$ cat src/rtl/hack_screen_scanout.sv
// hack_screen_scanout
// Reads the Hack screen memory one word at a time and turns each 16-bit word
// into a one-pixel-per-transfer stream (valid/ready), LSB first, tagged with
// pixel coordinates and frame/line markers. Read-only towards the screen RAM.
//
// Ports:
//   clk, rst_n        clock, asynchronous active-low reset
//   enable            request continuous frame scan-out (sampled at frame end)
//   mem_address       registered read address to the screen RAM
//   mem_out           combinational read data for mem_address
//   pix_valid/ready   pixel handshake
//   pix_data          pixel value (1 = black)
//   pix_x, pix_y      coordinates of the presented pixel
//   frame_start       presented pixel is (0,0)
//   line_end          presented pixel is the last column of its row
module hack_screen_scanout #(
  parameter int ADD_W         = 13,
  parameter int WORDS_PER_ROW = 32,
  parameter int ROWS          = 256
) (
  input  logic             clk,
  input  logic             rst_n,
  input  logic             enable,
  output logic [ADD_W-1:0] mem_address,
  input  logic [15:0]      mem_out,
  output logic             pix_valid,
  input  logic             pix_ready,
  output logic             pix_data,
  output logic [8:0]       pix_x,
  output logic [7:0]       pix_y,
  output logic             frame_start,
  output logic             line_end
);

  localparam int X_LAST = WORDS_PER_ROW * 16 - 1;
  localparam int Y_LAST = ROWS - 1;

  typedef enum logic [1:0] {IDLE, RUN, DRAIN} state_t;

  state_t           state;
  state_t           state_nxt;

  logic [15:0]      sh;
  logic [4:0]       sh_cnt;
  logic [15:0]      pf;
  logic             pf_full;
  logic [ADD_W-1:0] ptr;
  logic [8:0]       x;
  logic [7:0]       y;

  logic             xfer;
  logic             last_x;
  logic             last_y;
  logic             frame_end;
  logic             fetch;
  logic             sh_empty_nxt;
  logic             sh_load;

  assign last_x    = (x == 9'(X_LAST));
  assign last_y    = (y == 8'(Y_LAST));
  assign xfer      = pix_valid & pix_ready;
  assign frame_end = xfer & last_x & last_y;

  // The prefetch slot only refills when it is empty; one word of slack is
  // enough to keep the shifter gapless since a word lasts 16 cycles.
  assign fetch = (state == RUN) & ~pf_full;

  // The shifter reloads either when already empty or on the edge that
  // transfers its last bit, so consecutive words stream without a bubble.
  assign sh_empty_nxt = (sh_cnt == 5'd0) | (xfer & (sh_cnt == 5'd1));
  assign sh_load      = (state == RUN) & sh_empty_nxt & pf_full;

  // FSM state register
  always_ff @(posedge clk or negedge rst_n) begin
    if (!rst_n) begin
      state <= IDLE;
    end else begin
      state <= state_nxt;
    end
  end

  // FSM next state; enable only matters in IDLE and at the frame-end transfer
  always_comb begin
    state_nxt = state;
    case (state)
      IDLE:    if (enable) state_nxt = RUN;
      RUN:     if (frame_end && !enable) state_nxt = DRAIN;
      DRAIN:   state_nxt = IDLE;
      default: state_nxt = IDLE;
    endcase
  end

  // FSM outputs; markers are decoded from the coordinates and gated by valid
  always_comb begin
    pix_valid   = (state == RUN) && (sh_cnt != 5'd0);
    pix_data    = pix_valid & sh[0];
    frame_start = pix_valid & (x == 9'd0) & (y == 8'd0);
    line_end    = pix_valid & last_x;
  end

  assign mem_address = ptr;
  assign pix_x       = x;
  assign pix_y       = y;

  // Control state: counters, flags and the fetch pointer
  always_ff @(posedge clk or negedge rst_n) begin
    if (!rst_n) begin
      sh_cnt  <= 5'd0;
      pf_full <= 1'b0;
      ptr     <= '0;
      x       <= 9'd0;
      y       <= 8'd0;
    end else if (state == DRAIN) begin
      sh_cnt  <= 5'd0;
      pf_full <= 1'b0;
      ptr     <= '0;
      x       <= 9'd0;
      y       <= 8'd0;
    end else if (state == IDLE) begin
      if (enable) ptr <= '0;
    end else begin
      if (fetch) begin
        pf_full <= 1'b1;
        ptr     <= ptr + 1'b1;
      end else if (sh_load) begin
        pf_full <= 1'b0;
      end

      if (sh_load) begin
        sh_cnt <= 5'd16;
      end else if (xfer) begin
        sh_cnt <= sh_cnt - 5'd1;
      end

      if (xfer) begin
        if (last_x) begin
          x <= 9'd0;
          y <= last_y ? 8'd0 : y + 8'd1;
        end else begin
          x <= x + 9'd1;
        end
      end
    end
  end

  // Data registers: contents are only meaningful while the matching
  // control flag/counter says so, hence no reset
  always_ff @(posedge clk) begin
    if (fetch) pf <= mem_out;
    if (sh_load) begin
      sh <= pf;
    end else if (xfer) begin
      sh <= {1'b0, sh[15:1]};
    end
  end

endmodule

$ cat config.mk
export PLATFORM = asap7
export DESIGN_NAME = hack_screen_scanout
export DESIGN_NICKNAME = d
export VERILOG_FILES = /design/src/rtl/hack_screen_scanout.sv
export SDC_FILE = /design/constraint.sdc
export NUM_CORES = 1
export LEC_CHECK = 0
export ABC_CLOCK_PERIOD_IN_PS = 217
export BUFFER_PORTS_ARGS = -buffer_cell BUFx2_ASAP7_75t_R
export CELL_PAD_IN_SITES_DETAIL_PLACEMENT = 1
export CELL_PAD_IN_SITES_GLOBAL_PLACEMENT = 1
export CORE_MARGIN = 0.75
export CORE_UTILIZATION = 41
export CORNER = BC
export DETAILED_ROUTE_END_ITERATION = 8
export PLACE_DENSITY_LB_ADDON = 0.1
export SETUP_SLACK_MARGIN = 15.0
export SLEW_MARGIN = 0
export SYNTH_ARGS = -nofsm -noshare
export SYNTH_HDL_FRONTEND = slang
export SYNTH_SLANG_ARGS = --single-unit
$ cat constraint.sdc
# times in ps, capacitances in fF
create_clock -name clk -period 217 [get_ports clk]
set_clock_uncertainty 10 [all_clocks]
set_input_delay 65.1 -clock clk [delete_from_list [all_inputs] [get_ports clk]]
set_output_delay 65.1 -clock clk [all_outputs]
set_load 1 [all_outputs]
==> results.yml, run 1 <==
pwr:
  p_int_w: 0.00153
  p_sw_share_pct: 32.1
  combPwrFrac_pct: 48.3
  power_density_nw_per_um2: 33500
  p_seq_share_pct: 35.3
  p_leak_nw: 43.8
  vdd_drop_max_uv: 14800
  clockPowerShare_pct: 16.4
  p_sw_w: 0.000723
sta:
  rsz0062_at_grt: "true"
  tns_ps: -518
  min_period_ps: 282
  setup_ws_ps: -64.7
  finalCritPeriodShare_pct: 130
  fmax_mhz: 3550
  slew_headroom_pct: 60.0
  hold_violations: 0
  worst_pin_slew_ps: 128
  setup_violations: 39
  drv_slew: 0
layout:
  layout-drive-gt1-share_pct: 48.8
  fin_nets: 546
  layout_commonest_cell: "BUFx3"
  instances_no_fill: 609
  fillers: 847
  mostFrequentLayoutCells: "96 x BUFx3, 56 x INVx1, 38 x DFFASRHQNx1, 38 x TIEHIx1, 33 x BUFx2"
  syn_to_final_growth_pct: 39.7
  antennaDiodeCount: 0
logic_synthesis:
  syn-cell-area_um2: 48.2
  seq_area_frac_synth_pct: 49.3
  ys_seq_elements: 70
  syn_area_per_cell_um2: 0.140
  synth_cells: 344
  yosysWarnings: 1
  yosysUniqueCellTypes: 29
run:
  cap_violations: 0
worst_setup_path:
  arrival_ps: 207
  worstSetupPathType: "flip-flop to output port"
  crit_buf_inv: 1
  start_kind: "flip-flop"
  cp_cell_sequence: "AND4x1, AND5x1, AND4x1, AND5x1, BUFx3"
  path_max_fanout: 2
  crit_required_ps: 142
  end_kind: "output port"
  crit_slowest_cell: "DFFASRHQNx1"
  crit_family: "simple AND/OR/NAND/NOR gates"
  slowest_delay_ps: 45
status:
  status: "complete, but fails checks"
  violations: "negative setup slack"
floorplanning:
  dieHeight_um: 12.3
  initial_core_util_pct: 42.3
  dieArea_um2: 152
  core-area_um2: 114
  die_w_um: 12.3
  pin_count: 54
  num_rows: 39
placement:
  dpl.hpwl_um: 701
  placedCellCount: 533
  gp_congestion: 0.507
  io_buffers: 53
  pre_cts_slack_ps: -16.1
clock_network:
  cts_tree: "done"
  clk_pin_slew_ps: 18
  cts_max_path_buffers: 2
  clk_latency_ps: 47
  clockRootBuffer: "BUFx4"
  clkSinkCount: 70
  cts_max_level: 3
  postCtsHoldBufs: 0
  cts-buffers-inserted: 9
worst_hold_path:
  hp-class: "input pin to flip-flop"
global_routing:
  grt_pass1_vias: 3740
  grt_pass1_wl_um: 1760
  overflow: 0
  grt_start_max_net_pins: 39
  grt.total_usage_pct: 8.92
drt:
  drtIter0Drc: 72
  wl_per_cell_um: 1.86
  drt_first_pass_iters: 3
  via_per_inst: 6.36
  wl_um: 1130
  drc: 0
  dr_total_vias: 3873
  antenna_left: 0
[worst reg2reg max path, stage by stage (launching register included)]
cell and delay (ps):
DFFASRHQNx1 45, BUFx3 17, OR4x1 25, OR3x1 27, BUFx3 16, BUFx6f 12, BUFx6f 13, OR5x1 37
OAI21x1 11, OA211x2 20
[area by class of cell]
| type | count | area, um^2 | area share [%] |
|---|---|---|---|
| flip-flops and latches | 70 | 23.7 | 35.3 |
| multi-input cells | 184 | 20.2 | 30.0 |
| repair buffers | 150 | 14.0 | 20.8 |
| inverters | 73 | 3.57 | 5.31 |
| well taps | 78 | 2.27 | 3.38 |
| tie cells | 38 | 1.66 | 2.47 |
| clock buffers | 12 | 1.50 | 2.23 |
| clock inverters | 4 | 0.335 | 0.499 |
[synth_stat cells]
library cell  instances  area, um^2
AND2x2               32        2.80
AND2x4                1       0.146
AND3x1               17        1.49
AND4x1                4       0.408
AND5x1                3       0.350
AO21x1               25        2.19
AO222x2              15        2.62
AO22x1                1       0.131
AO32x1                2       0.233
AOI21x1               1       0.117
AOI221x1              1       0.204
BUFx2                12       0.875
BUFx3                 2       0.175
BUFx6f                3       0.437
DFFASRHQNx1          38        14.4
DFFHQNx1             32        9.33
INVx1                73        3.19
NAND2x1               6       0.525
NOR2x1                4       0.350
OA211x2               7       0.816
OA21x2                5       0.510
OAI21x1              13        1.52
OR2x2                 3       0.262
OR3x1                13        1.14
OR4x1                15        1.53
OR5x1                 3       0.350
TIEHIx1               1      0.0437
XNOR2x1               6        1.05
XNOR2x2               6       0.962
[routing by layer]
| layer | vias to the layer above | GRT usage [%] | share of wire, % | wire length, um |
|---|---|---|---|---|
| M7 | - | 0 | 0 | 0 |
| M3 | 193 | 18.1 | 49 | 559 |
| M5 | 0 | 2.30 | 2.4 | 27 |
| M4 | 42 | 2.75 | 7.6 | 86 |
| M6 | 0 | 0 | 0 | 0 |
| M2 | 2159 | 20.5 | 41 | 459 |
| M1 | 1479 | - | - | - |
[power by group through the flow]
stage                     clock network (W)  registers, W  logic (W)
after floorplan                           0      0.000830   0.000641
after global routing               0.000391      0.000805    0.00114
after detailed placement                  0      0.000822   0.000835
after CTS                          0.000373      0.000797    0.00101
after global placement                    0      0.000820   0.000827
final                              0.000369      0.000797    0.00109
[per-stage QoR]
stage,hold WS (ps),util (%),power (W),instance area [um^2]
global placement,31.9,51.0,0.00165,58.0
detailed placement,32.2,51.0,0.00166,58.0
floorplan,30.5,-,0.00147,49.9
global route,26.6,59.1,0.00233,67.3
finish,28.3,59.1,0.00226,67.3
CTS,26.5,56.8,0.00218,64.6
[path summary, 6_finish.rpt]
| check | from | to | slack [ps] | cells after the start |
|---|---|---|---|---|
| min in group asynchronous | rst_n | pix_x[0] | 29 | 1 |
| worst max register to register | pix_x[0] | pix_y[6] | -30 | 9 |
| worst min-delay path | enable | state[1] | 28 | 3 |
| worst max-delay path | pix_x[0] | frame_start | -65 | 5 |
| max in group asynchronous | rst_n | mem_address[9] | 141 | 1 |
| worst min register to register | mem_address[6] | mem_address[6] | 32 | 1 |
[logic make-up (layout without fill, tap and decap cells)]
group / Yosys count / in the layout / synth area share, %
simple gates: 101 / 101 / 19.4
buf+inv: 90 / 239 / 9.72
compound gates: 70 / 71 / 17.3
flops: 70 / 70 / 49.3
xor+xnor: 12 / 12 / 4.18
other cells: 1 / 38 / 0.0908
[registers in the layout, summed over array words and instances, names as in the netlist]
signal,count
sh_cnt,5
pix_x,9
sh,16
mem_address,13
pix_y,8
pf_full,1
pf,16
state,2
[what timing repair did]
action	4_1_cts	5_1_grt
setup buffers	37	20
gates cloned	2	1
resized for setup	57	22
pin swaps	49	35
setup endpoints to repair	52	67
(Power assumes the default switching activity.)
==> inputs of run 2 (changes only) <==
Settings changed: ABC_AREA set to 1, CELL_PAD_IN_SITES_DETAIL_PLACEMENT 1 to unset, CELL_PAD_IN_SITES_GLOBAL_PLACEMENT 1 to unset, CORE_UTILIZATION 41 to 53, PLACE_DENSITY_LB_ADDON 0.1 to 0.08.
==> results.yml, run 2 <==
sta:
  finalCritPeriodShare_pct: 123
  rsz0062_at_grt: "true"
  setup_ws_ps: -49.2
  fmax_mhz: 3760
  setup_violations: 43
  whs_ps: 18.1
  slew_headroom_pct: 57.8
  min_period_ps: 266
  drv_slew: 0
  worst_pin_slew_ps: 135
  hold_violations: 0
  tns_ps: -832
worst_hold_path:
  min_from: "mem_out[6]"
  hold_end: "pf[6]"
  holdPathStages: 2
  hp-class: "input pin to flip-flop"
clock_network:
  clk_latency_ps: 47
  clkSinkCount: 70
  clk_pin_slew_ps: 28
  cts_max_path_buffers: 2
  cts-buffers-inserted: 9
  cts_max_level: 3
  clockRootBuffer: "BUFx2"
  cts_tree: "done"
layout:
  mostFrequentLayoutCells: "102 x BUFx3, 51 x INVx1, 43 x NOR2x1"
  syn_to_final_growth_pct: 36.6
  layout-drive-gt1-share_pct: 42.8
  antennaDiodeCount: 0
  fin_nets: 634
  layout_commonest_cell: "BUFx3"
  fillers: 562
  instances_no_fill: 695
status:
  status: "complete, but fails checks"
  violations: "negative setup slack"
global_routing:
  grt_pass1_vias: 4006
  grt.total_usage_pct: 9.80
  grt_start_max_net_pins: 39
  grt_pass1_wl_um: 1780
  overflow: 0
drt:
  drc: 0
  wl_per_cell_um: 1.57
  drt_first_pass_iters: 4
  drtIter0Drc: 46
  wl_um: 1090
  m4_length_um: 59
  dr_total_vias: 4124
  wl_m3_um: 564
  drt-m2-wl_um: 428
  antenna_left: 0
  routed.top_layer: "M6"
  via_per_inst: 5.93
logic_synthesis:
  yosysWarnings: 1
  synth_most_common_cell: "INVx1"
  synth_cells: 431
  synth_area_leaders: "DFFASRHQNx1 25%, DFFHQNx1 16%, NAND2x1 10%, NOR2x1 7.3%, OAI21x1 5.6%"
  ys_seq_elements: 70
  seq_area_frac_synth_pct: 41.1
  syn_area_per_cell_um2: 0.134
  synthArstFlopShare_pct: 54.3
  yosysUniqueCellTypes: 33
  netlist.area_leader.share_pct: 24.9
  syn-cell-area_um2: 57.8
  synthTopCellsByCount: "72 x INVx1, 68 x NAND2x1, 48 x NOR2x1, 38 x DFFASRHQNx1"
  yosys.area.top_type: "DFFASRHQNx1"
  ys.flop_type: "DFFASRHQNx1"
floorplanning:
  die_w_um: 11.9
  num_rows: 38
  pin_count: 54
  core-area_um2: 107
  dieArea_um2: 143
  initial_core_util_pct: 54.1
  dieHeight_um: 11.9
pwr:
  power_density_nw_per_um2: 33100
  p_leak_nw: 53.2
  vdd_drop_max_uv: 14800
worst_setup_path:
  r2r_setup_slack_ps: -21
  path_max_fanout: 4
  start_kind: "flip-flop"
  crit_required_ps: 142
  end_kind: "output port"
  arrival_ps: 191
  worstSetupPathType: "flip-flop to output port"
  rr_worst_depth: 12
  r2r-start: "sh_cnt[2]"
  r2r-end: "sh_cnt[1]"
placement:
  dpl.hpwl_um: 707
  placedCellCount: 617
  gp_congestion: 0.547
  io_buffers: 53
run:
  cap_violations: 0
run 2: stage by stage:
step	cell area (um^2)	util (%)	power, W	setup slack (ps)
after floorplan	59.8	-	0.00176	-19.8
after global placement	67.6	63.2	0.00195	-0.926
after detailed placement	67.6	63.2	0.00196	-3.66
after CTS	76.1	71.2	0.00254	-49.3
after global routing	79.0	73.8	0.00270	-56.9
final	79.0	73.8	0.00262	-49.2
run 2: where the power goes:
group          switching [W]  internal [W]
clock network       0.000176      0.000193
registers           0.000120      0.000736
logic               0.000743      0.000649
run 2: logic make-up after synthesis:
kind of cell           Yosys count  share of synthesized area [%]
AND/OR/NAND/NOR                185                           34.4
buffers and inverters           89                           8.20
XOR/XNOR                         5                           1.39
flip-flops                      70                           41.1
other                            1                         0.0757
AO/OA/AOI/OAI                   81                           14.9
run 2: repair_timing:
item / CTS / global route
gates cloned: 4 / 0
endpoints found under the setup margin: 77 / 81
setup buffers: 35 / 23
resized for setup: 93 / 17
hold buffers: 0 / 0
pin swaps: 32 / 11
run 2: how the worst max path moves through the flow:
stage          slack, ps  startpoint  depth (start not counted)     endpoint
2_1_floorplan        -20   sh_cnt[2]                          8        sh[0]
3_3_place_gp        -0.9   sh_cnt[3]                          5  frame_start
3_5_place_dp          -4   sh_cnt[3]                          5  frame_start
4_1_cts              -49   sh_cnt[2]                          5  frame_start
5_1_grt              -57   sh_cnt[2]                          5  frame_start
6_report             -49   sh_cnt[2]                          5  frame_start
run 2: routing by layer:
layer / vias up / global-route usage, %
M2: 2249 / 22.3
M5: 2 / 3.49
M4: 43 / 2.01
M6: 0 / 0
M3: 161 / 20.2
M7: - / 0
M1: 1669 / -
run 2: layout make-up:
class	instances	area [um^2]	share of cell area, %
clock inverters	1	0.0729	0.0923
clock buffers	15	1.76	2.23
tie cells	38	1.66	2.11
inverters	73	3.65	4.62
flip-flops and latches	70	23.7	30.1
well taps	76	2.22	2.81
multi-input cells	273	31.9	40.4
repair buffers	149	13.9	17.7
run 2: critical path: stages (launching register included):
cell         delay, ps
DFFASRHQNx1         50
NAND2x1             19
NOR2x2              10
AOI21x1             18
AND5x1              32
BUFx3               14
